[src/rtl/count_check_pkg.sv]
// Shared types and constants for the count sequence checker.
package count_check_pkg;

  typedef enum logic [1:0] {
    ST_SEARCH = 2'd0,
    ST_TRACK  = 2'd1,
    ST_LOCKED = 2'd2
  } state_e;

  localparam int ERR_CNT_W = 8;
  localparam logic [ERR_CNT_W-1:0] ERR_CNT_MAX = '1;

endpackage

[src/rtl/count_sequence_checker_period_meter.sv]
// Saturating count of cycles since the last change, plus the one-shot stall flag.
module period_meter
  import count_check_pkg::*;
#(
  parameter int DIV = 50_000_000,
  parameter int TOL = 0,
  parameter int PW  = $clog2(2*DIV+1)
) (
  input  logic          clk,
  input  logic          rst_n,
  input  logic          change_i,
  output logic [PW-1:0] cyc_o,
  output logic          stall_o
);

  localparam logic [PW-1:0] CYC_SAT   = PW'(2*DIV);
  localparam logic [PW-1:0] CYC_STALL = PW'(DIV+TOL+1);

  logic [PW-1:0] cyc_q, cyc_d;

  always_comb begin
    cyc_d = cyc_q;
    if (change_i) begin
      cyc_d = PW'(1);
    end else if (cyc_q != CYC_SAT) begin
      cyc_d = cyc_q + PW'(1);
    end
  end

  always_ff @(posedge clk) begin
    if (!rst_n) begin
      cyc_q <= '0;
    end else begin
      cyc_q <= cyc_d;
    end
  end

  // A change at the threshold is judged as a (late) change, never as a stall.
  assign stall_o = (cyc_q == CYC_STALL) && !change_i;
  assign cyc_o   = cyc_q;

endmodule

[config.mk]
export PLATFORM = ihp-sg13g2
export DESIGN_NAME = period_meter
export DESIGN_NICKNAME = d
export VERILOG_FILES = /design/src/rtl/count_check_pkg.sv /design/src/rtl/count_sequence_checker_period_meter.sv
export SDC_FILE = /design/constraint.sdc
export NUM_CORES = 1
export LEC_CHECK = 0
export ABC_AREA = 1
export BUFFER_PORTS_ARGS = -buffer_cell sg13g2_buf_2
export CAP_MARGIN = 0
export CORE_AREA = 22 22 102 105
export CTS_CLUSTER_DIAMETER = 100
export DETAILED_ROUTE_END_ITERATION = 16
export DIE_AREA = 0 0 124 127
export GPL_ROUTABILITY_DRIVEN = 0
export SETUP_SLACK_MARGIN = 0.15
export SYNTH_ARGS = -nofsm -noshare
export SYNTH_HDL_FRONTEND = slang
export SYNTH_SLANG_ARGS = --single-unit
export TNS_END_PERCENT = 50
[constraint.sdc]
create_clock -name clk -period 1.3 [get_ports clk]
set_input_delay 0.065 -clock clk [delete_from_list [all_inputs] [get_ports clk]]
set_output_delay 0.065 -clock clk [all_outputs]
set_load 0.01 [all_outputs]
[ihp-sg13g2_excerpts/config.mk]
# Excerpt of ihp-sg13g2/config.mk
# A value set with ?= is a default, which the design's own settings replace.
export DONT_USE_CELLS += \
sg13g2_lgcp_1 \
sg13g2_sighold \
sg13g2_slgcp_1 \
sg13g2_dfrbp_2
export MIN_ROUTING_LAYER    ?= Metal2
export MAX_ROUTING_LAYER    ?= Metal5
[ihp-sg13g2_excerpts/tech.lef]
# Excerpt of ihp-sg13g2/lef/sg13g2_tech.lef
LAYER Metal1
  TYPE ROUTING ;
  DIRECTION HORIZONTAL ;
  PITCH 0.42 ;
  WIDTH 0.16 ;
END Metal1
LAYER Metal2
  TYPE ROUTING ;
  DIRECTION VERTICAL ;
  PITCH 0.48 ;
  WIDTH 0.20 ;
END Metal2
LAYER Metal3
  TYPE ROUTING ;
  DIRECTION HORIZONTAL ;
  PITCH 0.42 ;
  WIDTH 0.20 ;
END Metal3
LAYER Metal4
  TYPE ROUTING ;
  DIRECTION VERTICAL ;
  PITCH 0.48 ;
  WIDTH 0.20 ;
END Metal4
LAYER Metal5
  TYPE ROUTING ;
  DIRECTION HORIZONTAL ;
  PITCH 0.42 ;
  WIDTH 0.20 ;
END Metal5
# Excerpt of ihp-sg13g2/lef/sg13g2_stdcell.lef
SITE CoreSite
  CLASS CORE ;
  SIZE 0.48 BY 3.78 ;
END CoreSite
[ihp-sg13g2_excerpts/setRC.tcl]
# Excerpt of ihp-sg13g2/setRC.tcl
# Resistance in kohm and capacitance in pF, per um of wire. Final timing uses extracted values instead.
set_layer_rc -layer Metal2 -resistance 2.53519E-03 -capacitance 1.69121E-04
set_layer_rc -layer Metal3 -resistance 1.54329E-03 -capacitance 1.82832E-04
set_layer_rc -layer Metal4 -resistance 6.31424E-04 -capacitance 1.66454E-04
set_layer_rc -layer Metal5 -resistance 6.84051E-04 -capacitance 8.57431E-05
set_wire_rc -signal -resistance 2.07259E-03 -capacitance 1.73072E-04
set_wire_rc -clock -resistance 2.48603E-03 -capacitance 1.44812E-04
[ihp-sg13g2_excerpts/cells.lib]
/* Excerpt of the cell library that the flow read, with its values unchanged. Cells: for some kinds
   of gate, the type with the most total area after synthesis of run 1. It also covers part of the
   worst setup path after synthesis of run 1. Delay tables are given for some arcs of that path, cut
   to the rows and columns near its slews and loads. Further tables are examples, with their first
   few index points only. Everything else is left out. */
/* ihp-sg13g2/lib/sg13g2_stdcell_typ_1p20V_25C.lib */
library (sg13g2_stdcell_typ_1p20V_25C) {
  delay_model : table_lookup;
  capacitive_load_unit (1,pf);
  leakage_power_unit : "1pW";
  time_unit : "1ns";
  voltage_unit : "1V";
  nom_temperature : 25;
  nom_voltage : 1.2;
  operating_conditions (sg13g2_stdcell_typ_1p20V_25C) {
    process : 1;
    temperature : 25;
    voltage : 1.2;
  }
  lu_table_template (TIMING_DELAY_7x7ds1) {
    variable_1 : input_net_transition;
    variable_2 : total_output_net_capacitance;
  }
  power_lut_template (passive_POWER_7x1ds1) {
    variable_1 : input_transition_time;
  }
  cell (sg13g2_dfrbpq_1) {
    area : 48.9888;
    cell_leakage_power : 510.516;
    pin (Q) {
      direction : "output";
      function : "IQ";
      timing () {
        related_pin : "CLK";
        timing_sense : non_unate;
        timing_type : rising_edge;
        cell_rise (TIMING_DELAY_7x7ds1) {
          index_1 ("0.0186, 0.0966");
          index_2 ("0.001, 0.0234, 0.039");
          values ( \
            "0.156312, 0.221556, 0.264872", \
            "0.193883, 0.259702, 0.303134" \
          );
        }
      }
    }
    pin (CLK) {
      direction : "input";
      capacitance : 0.00276968;
      internal_power () {
        rise_power (passive_POWER_7x1ds1) {
          index_1 ("0.0186, 0.0966");
          values ( \
            "0.0110468, 0.0106605" \
          );
        }
      }
    }
    pin (D) {
      direction : "input";
      capacitance : 0.00141962;
    }
    pin (RESET_B) {
      direction : "input";
      capacitance : 0.00508666;
    }
    ff (IQ,IQN) {
      clear : "RESET_B'";
      clocked_on : "CLK";
      next_state : "D";
    }
  }
  cell (sg13g2_inv_1) {
    area : 5.4432;
    cell_leakage_power : 63.0032;
    pin (Y) {
      direction : "output";
      function : "!(A)";
    }
    pin (A) {
      direction : "input";
      capacitance : 0.00286745;
    }
  }
  cell (sg13g2_nand2_1) {
    area : 7.2576;
    cell_leakage_power : 81.2456;
    pin (Y) {
      direction : "output";
      function : "!(A*B)";
      timing () {
        related_pin : "A";
        timing_sense : negative_unate;
        timing_type : combinational;
        cell_rise (TIMING_DELAY_7x7ds1) {
          index_1 ("0.0186, 0.0966");
          index_2 ("0.001, 0.0234");
          values ( \
            "0.022718, 0.0868603", \
            "0.0437056, 0.129513" \
          );
        }
      }
    }
    pin (A) {
      direction : "input";
      capacitance : 0.00288593;
    }
    pin (B) {
      direction : "input";
      capacitance : 0.00297812;
    }
  }
  cell (sg13g2_nand3_1) {
    area : 9.072;
    pin (Y) {
      direction : "output";
      function : "!(A*B*C)";
      timing () {
        related_pin : "A";
        timing_sense : negative_unate;
        timing_type : combinational;
        cell_fall (TIMING_DELAY_7x7ds1) {
          index_1 ("0.0966, 0.174, 0.3294");
          index_2 ("0.001, 0.0234, 0.039");
          values ( \
            "0.0694206, 0.217081, 0.310674", \
            "0.0856332, 0.252329, 0.347774", \
            "0.108146, 0.311207, 0.416124" \
          );
        }
      }
      timing () {
        related_pin : "B";
        timing_sense : negative_unate;
        timing_type : combinational;
        cell_fall (TIMING_DELAY_7x7ds1) {
          index_1 ("0.0186, 0.0966");
          index_2 ("0.001, 0.0234");
          values ( \
            "0.0533148, 0.188643", \
            "0.0793009, 0.223065" \
          );
        }
      }
    }
    pin (A) {
      direction : "input";
      capacitance : 0.00287977;
    }
    pin (B) {
      direction : "input";
      capacitance : 0.00300949;
    }
    pin (C) {
      direction : "input";
      capacitance : 0.00297917;
    }
  }
  cell (sg13g2_nand4_1) {
    area : 10.8864;
    pin (Y) {
      direction : "output";
      function : "!(A*B*C*D)";
      timing () {
        related_pin : "A";
        timing_sense : negative_unate;
        timing_type : combinational;
        cell_fall (TIMING_DELAY_7x7ds1) {
          index_1 ("0.0966, 0.174");
          index_2 ("0.001, 0.0234");
          values ( \
            "0.0832838, 0.269501", \
            "0.101703, 0.302745" \
          );
        }
      }
    }
    pin (A) {
      direction : "input";
      capacitance : 0.00287103;
    }
    pin (B) {
      direction : "input";
      capacitance : 0.00301034;
    }
    pin (C) {
      direction : "input";
      capacitance : 0.00302907;
    }
    pin (D) {
      direction : "input";
      capacitance : 0.00299934;
    }
  }
  cell (sg13g2_nor2_1) {
    area : 7.2576;
    cell_leakage_power : 82.9235;
    pin (Y) {
      direction : "output";
      function : "!(A+B)";
    }
    pin (A) {
      direction : "input";
      capacitance : 0.00304068;
    }
    pin (B) {
      direction : "input";
      capacitance : 0.00291906;
    }
  }
  cell (sg13g2_nor2_2) {
    area : 10.8864;
    pin (Y) {
      direction : "output";
      function : "!(A+B)";
      timing () {
        related_pin : "A";
        timing_sense : negative_unate;
        timing_type : combinational;
        cell_rise (TIMING_DELAY_7x7ds1) {
          index_1 ("0.0186, 0.0966");
          index_2 ("0.001, 0.0234");
          values ( \
            "0.0393946, 0.106203", \
            "0.0627281, 0.136898" \
          );
        }
      }
    }
    pin (A) {
      direction : "input";
      capacitance : 0.00580332;
    }
    pin (B) {
      direction : "input";
      capacitance : 0.00560432;
    }
  }
}
Yosys cells after proc, flatten, opt, wreduce, memory -nomap -nowiden
Cells that the tools add are included.

Bits in registers: 27. Logic and storage cells: 12. Output and inout port bits: 28. Bits of input ports: 3.

Add/subtract/negate cells: 1. Bitwise operators: 1. Eq/ne operators: 2. Reduce and logical (&&, ||, !) cells: 4. Muxes and demuxes: 2.

Operators with widths (count): 27-bit by 1-bit adder with 27-bit output, second input constant (1); 27-bit by 26-bit equality test with 1-bit output, second input constant (1); 27-bit inequality test, second input constant (1); 1-bit two-way mux (2); 2-bit nonzero test (1); 2-bit OR reduction (1); 1-bit logical AND (1); 1-bit zero test (1); 1-bit NOT (1).

Logic depth before layout (Yosys ltp)
Gate-level depths: netlist of run 1.

Depth in word-level cells: 3. Gate-level depth with buffers: 10. Gate-level depth less buffers: 10.

Least setup slack after synthesis of run 1
Ideal clock, no wire load.

Path type: reg2reg. Start point: reg cyc_q[7] (netlist: cyc_o[7]). End point: reg cyc_q[25] (netlist: cyc_o[25]). Data required time: 1.179 ns. Slack: -0.064 ns. Setup time: 0.121 ns. Cell stages (with the launch flop): 10. Arrival: 1.243 ns. Buffers on the path: 0. Period minus slack after synthesis: 1.364 ns. Cells stage by stage: dfrbpq_1 -> nand2_1 -> nor2_2 -> nand3_1 -> nor3_2 -> nand4_1 -> nor3_2 -> nand3_1 -> nand2_1 -> nor2b_2.

Word-level cells in the longest chain between the ends: 1. Elaborated cells between the ends (all ways): 2. Those cells by class: 1 x add/sub; 1 x eq/ne.

RTL lines: from (decl) (RTL line count_sequence_checker_period_meter.sv:19) `logic [PW-1:0] cyc_q, cyc_d;`; from (signal assigned) (RTL line count_sequence_checker_period_meter.sv:34) `cyc_q <= cyc_d;`; 27-bit by 1-bit adder with 27-bit output / 27-bit inequality test (equally long branches) (RTL line count_sequence_checker_period_meter.sv:26, count_sequence_checker_period_meter.sv:25).

Parallel ways exist; a longest one is shown, timed or not. A chain may end at the register's enable or synchronous reset.

Worst setup path in the final report of run 1
Start point: reg cyc_q[9] (netlist: cyc_o[9]). End point: reg cyc_q[20] (netlist: cyc_o[20]).

The elaborated chain is that of the path after synthesis.

Use of the excerpt's cells after synthesis of run 1
Cells by type: dfrbpq_1 (count 27, area of all instances 1322.7 µm²); nor2_1 (count 28, area of all instances 203.2 µm²); inv_1 (count 25, area of all instances 136.1 µm²); nand2_1 (count 18, area of all instances 130.6 µm²); nand3_1 (count 8, area of all instances 72.6 µm²); nand4_1 (count 6, area of all instances 65.3 µm²); nor2_2 (count 3, area of all instances 32.7 µm²); types not in the excerpt (11) (count 54, area of all instances 528.0 µm²); total (count 169, area of all instances 2491.2 µm²).

Cell delays on the worst setup path before layout of run 1
Ideal clock, no wire load.

Path type: reg2reg. Launch clock arrival: 0.0000 ns.

Arcs: dfrbpq_1 (timing arc CLK to Q, edge in and out rise to rise, input transition 0.0000 ns, output load 0.0251 pF, arc delay 0.2173 ns); nand2_1 (timing arc B to Y, edge in and out rise to fall, input transition 0.1101 ns, output load 0.0058 pF, arc delay 0.0856 ns); nor2_2 (timing arc A to Y, edge in and out fall to rise, input transition 0.0588 ns, output load 0.0031 pF, arc delay 0.0581 ns); nand3_1 (timing arc B to Y, edge in and out rise to fall, input transition 0.0411 ns, output load 0.0137 pF, arc delay 0.1388 ns); nor3_2 (timing arc C to Y, edge in and out fall to rise, input transition 0.1357 ns, output load 0.0124 pF, arc delay 0.1317 ns); nand4_1 (timing arc A to Y, edge in and out rise to fall, input transition 0.1277 ns, output load 0.0141 pF, arc delay 0.2032 ns); nor3_2 (timing arc C to Y, edge in and out fall to rise, input transition 0.1967 ns, output load 0.0147 pF, arc delay 0.1570 ns); nand3_1 (timing arc A to Y, edge in and out rise to fall, input transition 0.1492 ns, output load 0.0057 pF, arc delay 0.1141 ns); nand2_1 (timing arc A to Y, edge in and out fall to rise, input transition 0.0917 ns, output load 0.0027 pF, arc delay 0.0489 ns); nor2b_2 (timing arc B_N to Y, edge in and out rise to rise, input transition 0.0369 ns, output load 0.0014 pF, arc delay 0.0887 ns).

Arrival: 1.2432 ns. Data required time: 1.1793 ns. Slack: -0.0639 ns.

==> results of run 1 <==
==> synth_stat cells <==
master,count,area share (%)
nor2b_1,4,1.5
nand2_1,18,5.2
nor3_1,19,6.9
nand4_1,6,2.6
nor2b_2,1,0.51
a21oi_1,9,3.3
nand3_1,8,2.9
and2_1,1,0.36
o21ai_1,6,2.2
nand2_2,2,0.87
nor3_2,3,2.0
nor2_2,3,1.3
dfrbpq_1,27,53
tiehi,1,0.29
inv_1,25,5.5
buf_1,1,0.29
nor4_1,7,3.1
nor2_1,28,8.2
==> critical path, delay by kind of cell (launching register included) <==
kind | cells | cell delay (ns)
buffers and inverters | 2 | 0.22
AND/OR/NAND/NOR | 10 | 0.76
flip-flops | 1 | 0.19
==> worst min-delay path by stage <==
stage	startpoint	endpoint	cells past startpoint
after floorplan	rst_n	cyc_o[0]$_SDFFE_PN0P_	2
after global placement	rst_n	cyc_o[0]$_SDFFE_PN0P_	3
after detailed placement	rst_n	cyc_o[0]$_SDFFE_PN0P_	3
after CTS	rst_n	cyc_o[0]$_SDFFE_PN0P_	3
after global routing	rst_n	cyc_o[0]$_SDFFE_PN0P_	3
final	rst_n	cyc_o[0]$_SDFFE_PN0P_	3
==> through the flow <==
stage	cell area, sq um	power, uW	util [%]	hold slack, ns
global placement	3210	1179	50.75	0.2399
finish	3596	1495	56.86	0.03151
CTS	3514	1504	55.57	0.02976
global route	3596	1542	56.86	0.02580
floorplan	2698	1166	-	0.1563
detailed placement	3210	1180	50.75	0.2412
==> kinds of logic after synthesis <==
family,count (synthesis),synth area share (%)
and+or+nand+nor,100,35.40
DFF,27,53.10
buffers and inverters,26,5.754
AOI/OAI and AO/OA,15,5.462
other,1,0.2913
==> final cells by class <==
cell class              count  area [sq um]
inverters                  25         137.9
clock inverters             1         5.443
flip-flops and latches     27          1346
multi-input cells         115          1159
clock buffers               6         79.83
repair buffers             81         671.3
fillers                   382          2729
tie cells                  27         196.0
==> cells in the final DEF, fill, tap and decap left out <==
cell      count
nor2_2        7
inv_2         1
dfrbpq_2     13
buf_4         5
nand4_1       6
nand2_2      12
tiehi        27
buf_2        37
nand2_1       8
o21ai_1       6
inv_1        25
nor3_1       15
nand3_1       8
nor2_1       24
nor2b_2       3
nor4_1        3
and2_1        1
a21oi_1       7
nor4_2        4
nor3_2        7
dfrbpq_1     14
nor2b_1       2
buf_1        44
a21oi_2       2
buf_8         1
==> what timing repair did <==
action                                  in CTS  in global routing
endpoints found under the setup margin      11                 18
resized for setup                           21                 19
pin swaps                                    9                 11
gates cloned                                 0                  0
hold buffers                                 0                  0
setup buffers                               16                  1
==> power by group through the flow <==
stage               Sequential (uW)  Combinational, uW  Clock [uW]
detailed placement             1140               37.5           0
global route                   1120               46.7         372
CTS                            1130               37.8         341
global placement               1140               37.1           0
floorplan                      1140               21.4           0
finish                         1130               41.0         328
==> per-layer routing <==
layer | wire length [um] | up-vias
Metal1 | - | 783
Metal5 | 0 | -
Metal3 | 2193 | 22
Metal4 | 134 | 0
Metal2 | 3012 | 564
==> results_dict.tcl, run 1 <==
set metrics [dict create \
    cts_root_buffer "buf_4" \
    swShare_pct 13.70 \
    period_minus_slack_ns 1.288 \
    pin_count 31 \
    viasPerCell 4.855 \
    grt_pass1_vias 1401 \
    crit_end "cyc_o[20]$_SDFFE_PP0P_" \
    dp_hpwl_um 4199 \
    cts.sinks 27 \
    final-max-slew-violation-count 0 \
    hold_path_class "in2reg" \
    cap_viol_max_count 0 \
    crit_type "reg2reg" \
    grt-ovfl-total 0 \
    die_y_um 127 \
    ff2ff_path_depth 12 \
    finalWorstSetupSlack_ns 0.01222 \
    critical-path-max-stage-delay_ns 0.19 \
    busiest_layer "Metal2" \
    power.internal_uw 1290 \
    nets 285 \
    combPwrFrac_pct 2.7 \
    chipWidth_um 124 \
    outcome "finished, final reports clean" \
    die_area_sq_um 15750 \
    tns_ns 0 \
    clk_latency_ns 0.20 \
    leakagePower_uw 0.1795 \
    dp_slack_ns -0.03858 \
    numPortBuffers 30 \
    dp_cells 258 \
    ant_nets 0 \
    drcViolationCount 0 \
    largest_reg_flops 27 \
    p_switching_uw 204.9 \
    synth_cell_types 18 \
    hold_violations 0 \
    antenna_cells 0 \
    fin_crit_sh_pct 99.06 \
    final_cells 282 \
    ys_warn_count 1 \
    grt_usage_pct 5.009 \
    initial_core_util_pct 39.39 \
    critPathMostFrequentCell "nor2_2" \
    r2r_end "cyc_o[20]$_SDFFE_PP0P_" \
    path_clk_slew_ns 0.05 \
    wl_per_cell_um 18.94 \
    wirelength_um 5340 \
    grt_first_pass_wirelength_um 8719 \
    worstMarginPinSlew_ns 0.2112 \
    coreArea_sq_um 6325 \
    maxSlewHeadroom_pct 91.58 \
    clockBufferDepth 2 \
    syn_area_per_cell_sq_um 14.74 \
    syn2layout_area_growth_pct 44.36 \
    nWellTaps 0 \
    drt-pass1-iter-count 4 \
    grt_antenna_before_repair 0 \
    drv_fanout 0 \
    netlist_area_sq_um 2491 \
    crit_fanout 2 \
    route.vias.total 1369 \
    irDropWorstVdd_uv 3773 \
    synth-seq-area-share_pct 53.10 \
    num_rows 21 \
    max_freq_mhz 776.5 \
    p_seq_share_pct 75.3 \
    drtIter0Drc 63 \
    required_ns 1.38 \
    cp-startpoint "cyc_o[9]$_SDFFE_PP0P_" \
    clock_skew_ns 0.005981 \
    use_metal4_pct 0 \
    grt_use_metal3_pct 7.369 \
    numCtsBuffers 5 \
    power_density_nw_per_um2 415.8 \
    reg2reg_from "cyc_o[9]$_SDFFE_PP0P_" \
    crit_path_top_delay_cell "dfrbpq_2" \
    cts_tree "built" \
    ys_seq_elements 27 \
    ctsHtreeMaxLevel 2 \
    arrival_ns 1.36 \
    setup_viol 0 \
    endpoint_kind "flop" \
    cp-start-kind "flop" \
    clockPowerShare_pct 21.9 \
    r2r_slack_ns 0.01 \
    grt_max_degree 9 \
    drive_above_1_share_pct 32.62 \
    rsz0062_at_grt "true" \
    syn-instance-count 169 \
    metal2_usage_pct 13.53 \
    crit_chain "nand2_2 > nor2_2 > nand3_1 > buf_2 > nor2_2 > nand2_2 > nor3_2 > nand3_1 > buf_1 > nor2_2 > nor2_1 > nor3_2" \
]
Note: power is estimated with default switching activity, not from simulation.
==> run 2, diff against run 1 <==
--- a/config.mk
+++ b/config.mk
@@ -7,12 +7,13 @@
 export LEC_CHECK = 0
 export ABC_AREA = 1
 export BUFFER_PORTS_ARGS = -buffer_cell sg13g2_buf_2
-export CAP_MARGIN = 0
+export CAP_MARGIN = 20
 export CORE_AREA = 22 22 102 105
 export CTS_CLUSTER_DIAMETER = 100
 export DETAILED_ROUTE_END_ITERATION = 16
 export DIE_AREA = 0 0 124 127
 export GPL_ROUTABILITY_DRIVEN = 0
+export PLACE_DENSITY = 0.6
 export SETUP_SLACK_MARGIN = 0.15
 export SYNTH_ARGS = -nofsm -noshare
 export SYNTH_HDL_FRONTEND = slang
==> results_dict.tcl, run 2 (synthesized netlist as in run 1, its figures left out) <==
set metrics [dict create \
    outcome "finished, final reports clean" \
    antenna_cells 0 \
    required_ns 1.37 \
    cts.sinks 27 \
    path_clk_slew_ns 0.05 \
    drcViolationCount 0 \
    utilization_pct 56.54 \
    reg2reg_from "cyc_o[3]$_SDFFE_PP0P_" \
    wirelength_um 5305 \
    clockPowerShare_pct 22.6 \
    power.internal_uw 1299 \
    grt_usage_pct 4.711 \
    hold_end "cyc_o[0]$_SDFFE_PN0P_" \
    clock_skew_ns 0.006031 \
    die_y_um 127 \
    swShare_pct 13.90 \
    p_seq_share_pct 74.6 \
    p_switching_uw 209.7 \
    ff2ff_path_depth 11 \
    cp-start-kind "flop" \
    wl_per_cell_um 18.88 \
    final_cell_mix "buf_1 (42), buf_2 (38), tiehi (27)" \
    maxSlewHeadroom_pct 93.04 \
    ctsHtreeMaxLevel 2 \
    crit_fanout 2 \
    max_freq_mhz 784.0 \
    clk_latency_ns 0.20 \
    dp_hpwl_um 4108 \
    grt_first_pass_wirelength_um 8157 \
    syn2layout_area_growth_pct 43.55 \
    drtIter0Drc 74 \
    drt-metal2-wl_um 3008 \
    fin_area_sq_um 3576 \
    holdPathStages 3 \
    chipWidth_um 124 \
    crit_type "reg2reg" \
    setup_viol 0 \
    wl_metal4_um 148 \
    final-max-slew-violation-count 0 \
    nets 283 \
    combPwrFrac_pct 2.8 \
    cts_root_buffer "buf_4" \
    largest_reg_flops 27 \
    nWellTaps 0 \
    ctsHoldBuffers 0 \
    irDropWorstVdd_uv 3689 \
    grt_antenna_before_repair 0 \
    worstMarginPinSlew_ns 0.1746 \
    numPortBuffers 30 \
    grt_pass1_vias 1375 \
    r2r_slack_ns 0.02 \
    hold_path_class "in2reg" \
    grt_max_degree 9 \
    r2r_end "cyc_o[21]$_SDFFE_PP0P_" \
    drive_above_1_share_pct 31.32 \
    dr_wl_metal3_um 2148 \
    dpl_cell_area_sq_um 3188 \
    power_density_nw_per_um2 421.9 \
    pin_count 31 \
    tns_ns 0 \
    fin_crit_sh_pct 98.12 \
    ant_nets 0 \
    grt-ovfl-total 0 \
    coreArea_sq_um 6325 \
    leakagePower_uw 0.1825 \
    viasPerCell 4.918 \
    clockBufferDepth 2 \
    drv_fanout 0 \
    cts_tree "built" \
    cap_viol_max_count 0 \
    route.vias.total 1382 \
    rsz0062_at_grt "true" \
    worstHoldStart "rst_n" \
    endpoint_kind "flop" \
    num_rows 21 \
    numCtsBuffers 5 \
    drt-pass1-iter-count 4 \
    layout_commonest_cell "buf_1" \
    initial_core_util_pct 39.39 \
    hold_violations 0 \
    arrival_ns 1.35 \
    die_area_sq_um 15750 \
    period_minus_slack_ns 1.276 \
]
-- run 2: critical path: stages (launching register included) --
cell      delay [ns]
dfrbpq_2        0.20
nand2_2         0.06
nor2_2          0.05
nand3_1         0.12
buf_2           0.12
nor2_2          0.07
nand2_2         0.06
nor3_2          0.08
nand3_1         0.15
nor3_2          0.11
nor2_1          0.05
nor3_1          0.07
-- run 2: worst max-delay path by stage --
stage,startpoint,end,slack [ns],cells after the start
after detailed placement,cyc_o[9]$_SDFFE_PP0P_,cyc_o[21]$_SDFFE_PP0P_,-0.02,11
after floorplan,cyc_o[0]$_SDFFE_PN0P_,cyc_o[25]$_SDFFE_PP0P_,-0.06,9
after global placement,cyc_o[9]$_SDFFE_PP0P_,cyc_o[21]$_SDFFE_PP0P_,-0.003,11
final,cyc_o[3]$_SDFFE_PP0P_,cyc_o[21]$_SDFFE_PP0P_,0.02,11
after CTS,cyc_o[3]$_SDFFE_PP0P_,cyc_o[21]$_SDFFE_PP0P_,0.02,11
after global routing,cyc_o[2]$_SDFFE_PP0P_,cyc_o[21]$_SDFFE_PP0P_,-0.06,11
-- run 2: repair_timing --
item | in CTS | in global routing
setup buffers | 9 | 9
hold endpoints to repair | 0 | 0
gates cloned | 0 | 0
gates resized for setup | 9 | 27
pin swaps | 4 | 13
endpoints found under the setup margin | 10 | 18
-- run 2: power groups by stage --
stage / sequential (uW) / clock (uW) / combinational (uW)
CTS: 1130 / 351 / 38.7
floorplan: 1140 / 0 / 21.4
global route: 1120 / 391 / 48.4
global placement: 1140 / 0 / 38.8
finish: 1130 / 340 / 42.2
detailed placement: 1140 / 0 / 38.6
-- run 2: per-layer routing --
layer | global-route usage (%) | part of all wire [%]
Metal2 | 12.56 | 57
Metal3 | 7.057 | 40
Metal4 | 0 | 2.8
Metal5 | 0 | 0
-- run 2: area by class of cell --
cell class                 count  area [sq um]
timing repair buffer          79         658.6
tie                           27         196.0
clock buffer                   7         87.09
sequential                    27          1339
inverter                      25         137.9
multi-input combinational    115          1152
fill                         380          2749
clock inverter                 1         5.443
-- run 2: stage by stage --
stage / power [uW] / hold WS [ns] / std cells / setup slack, ns
after floorplan: 1166 / 0.1563 / 195 / -0.06354
after CTS: 1515 / 0.02702 / 272 / 0.02190
final: 1509 / 0.02948 / 281 / 0.02449
after detailed placement: 1181 / 0.2406 / 255 / -0.02383
after global routing: 1563 / 0.01801 / 281 / -0.06477
after global placement: 1181 / 0.2475 / 255 / -0.003097
==> run 3, diff against run 2 <==
--- a/config.mk
+++ b/config.mk
@@ -8,12 +8,13 @@
 export ABC_AREA = 1
 export BUFFER_PORTS_ARGS = -buffer_cell sg13g2_buf_2
 export CAP_MARGIN = 20
-export CORE_AREA = 22 22 102 105
+export CORE_AREA = 22 22 95 98
 export CTS_CLUSTER_DIAMETER = 100
 export DETAILED_ROUTE_END_ITERATION = 16
-export DIE_AREA = 0 0 124 127
+export DIE_AREA = 0 0 117 120
 export GPL_ROUTABILITY_DRIVEN = 0
-export PLACE_DENSITY = 0.6
+export HOLD_SLACK_MARGIN = 0.08
+export PLACE_DENSITY = 0.71
 export SETUP_SLACK_MARGIN = 0.15
 export SYNTH_ARGS = -nofsm -noshare
 export SYNTH_HDL_FRONTEND = slang
==> results_dict.tcl, run 3 (synthesized netlist as in run 1, its figures left out) <==
set metrics [dict create \
    wl_per_cell_um 19.85 \
    rsz0062_at_grt "true" \
    nWellTaps 0 \
    clockPowerShare_pct 22.3 \
    syn2layout_area_growth_pct 41.22 \
    drcViolationCount 0 \
    numPortBuffers 30 \
    chipWidth_um 117 \
    hold_path_class "reg2reg" \
    grt_pass1_vias 1385 \
    drive_above_1_share_pct 32.23 \
    final-max-slew-violation-count 0 \
    holdPathStages 2 \
    pin_count 31 \
    dp_slack_ns -0.006489 \
    ant_nets 0 \
    reg2reg_from "cyc_o[2]$_SDFFE_PP0P_" \
    worstMarginPinSlew_ns 0.1839 \
    grt_first_pass_wirelength_um 8661 \
    ctsHtreeMaxLevel 2 \
    cts.sinks 27 \
    max_freq_mhz 775.1 \
    total_power_uw 1508 \
    cts_tree "built" \
    dp_hpwl_um 4273 \
    hold_ws_ns 0.3367 \
    hold_end "cyc_o[21]$_SDFFE_PP0P_" \
    endpoint_kind "flop" \
    viasPerCell 5.172 \
    drt-pass1-iter-count 4 \
    leakagePower_uw 0.1220 \
    crit_type "reg2reg" \
    nets 275 \
    cap_viol_max_count 0 \
    clockBufferDepth 2 \
    route.vias.total 1412 \
    power_density_nw_per_um2 428.5 \
    numCtsBuffers 5 \
    r2r_end "cyc_o[25]$_SDFFE_PP0P_" \
    grt_max_degree 9 \
    p_switching_uw 206.3 \
    r2r_slack_ns 0.01 \
    die_y_um 120 \
    period_minus_slack_ns 1.290 \
    num_rows 19 \
    finalWorstSetupSlack_ns 0.009811 \
    required_ns 1.38 \
    clock_skew_ns 0.002052 \
    power.internal_uw 1301 \
    initial_core_util_pct 47.86 \
    antenna_cells 0 \
    largest_reg_flops 27 \
    final_cells 273 \
    final_cell_mix "buf_2 (36), buf_1 (35), tiehi (27)" \
    die_area_sq_um 14040 \
    combPwrFrac_pct 2.9 \
    wirelength_um 5420 \
    maxSlewHeadroom_pct 92.67 \
    clk_latency_ns 0.20 \
    ff2ff_path_depth 9 \
    fin_crit_sh_pct 99.25 \
    grt-ovfl-total 0 \
    worstHoldStart "cyc_o[21]$_SDFFE_PP0P_" \
    drv_fanout 0 \
    arrival_ns 1.37 \
    coreArea_sq_um 5206 \
    grt_usage_pct 5.644 \
    cts_root_buffer "buf_4" \
    path_clk_slew_ns 0.05 \
    outcome "finished, final reports clean" \
    setup_viol 0 \
    fillers 262 \
    grt_antenna_before_repair 0 \
    swShare_pct 13.68 \
    hold_violations 0 \
    cp-start-kind "flop" \
    utilization_pct 67.58 \
    dp_cells 251 \
    irDropWorstVdd_uv 3306 \
    crit_fanout 4 \
    p_seq_share_pct 74.8 \
    drtIter0Drc 122 \
    layout_commonest_cell "buf_2" \
]
run 3: worst max path at each step:
stage,startpoint,end,slack (ns)
3_3_place_gp,cyc_o[10]$_SDFFE_PP0P_,cyc_o[25]$_SDFFE_PP0P_,0.02
2_1_floorplan,cyc_o[0]$_SDFFE_PN0P_,cyc_o[25]$_SDFFE_PP0P_,-0.06
6_report,cyc_o[2]$_SDFFE_PP0P_,cyc_o[25]$_SDFFE_PP0P_,0.01
5_1_grt,cyc_o[2]$_SDFFE_PP0P_,cyc_o[25]$_SDFFE_PP0P_,-0.12
4_1_cts,cyc_o[7]$_SDFFE_PP0P_,cyc_o[21]$_SDFFE_PP0P_,0.04
3_5_place_dp,cyc_o[7]$_SDFFE_PP0P_,cyc_o[25]$_SDFFE_PP0P_,-0.006
run 3: worst max-delay path: stages, from the launching register on:
cell,delay [ns]
dfrbpq_2,0.20
nand2_2,0.07
nor2_2,0.05
nand3_1,0.12
nor3_2,0.11
nand4_1,0.16
nor3_2,0.18
nand3_1,0.14
nand2_1,0.05
nor2b_2,0.10
run 3: power groups by stage:
stage | combinational, uW | clock, uW | sequential, uW
global route | 49.0 | 380 | 1130
detailed placement | 37.7 | 0 | 1140
finish | 43.7 | 337 | 1130
CTS | 41.7 | 348 | 1130
global placement | 37.4 | 0 | 1140
floorplan | 21.4 | 0 | 1140
run 3: timing repair:
action	in CTS	in global routing
setup buffers	10	2
setup endpoints to repair	10	15
resized for setup	29	6
hold endpoints to repair	1	0
hold buffers	2	0
pin swaps	7	9
run 3: cell type report:
class                      count  area [sq um]  share of cell area (%)
clock buffer                   7         87.09                   2.476
clock inverter                 1         5.443                  0.1547
inverter                      25         137.9                   3.920
multi-input combinational    115          1143                   32.49
sequential                    27          1350                   38.37
tie                           27         196.0                   5.570
timing repair buffer          71         598.8                   17.02
run 3: metrics by stage:
stage,instance area [sq um],TNS (ns)
3_3_place_gp,3159,0
2_1_floorplan,2698,-0.07199
4_1_cts,3480,0
6_report,3518,0
5_1_grt,3518,-0.5681
3_5_place_dp,3159,-0.006489
run 3: per-layer routing:
layer	wire, um	vias up	track usage (%)
Metal5	0	-	0
Metal4	160	0	0
Metal3	2119	39	7.778
Metal2	3140	605	16.00
Metal1	-	768	-
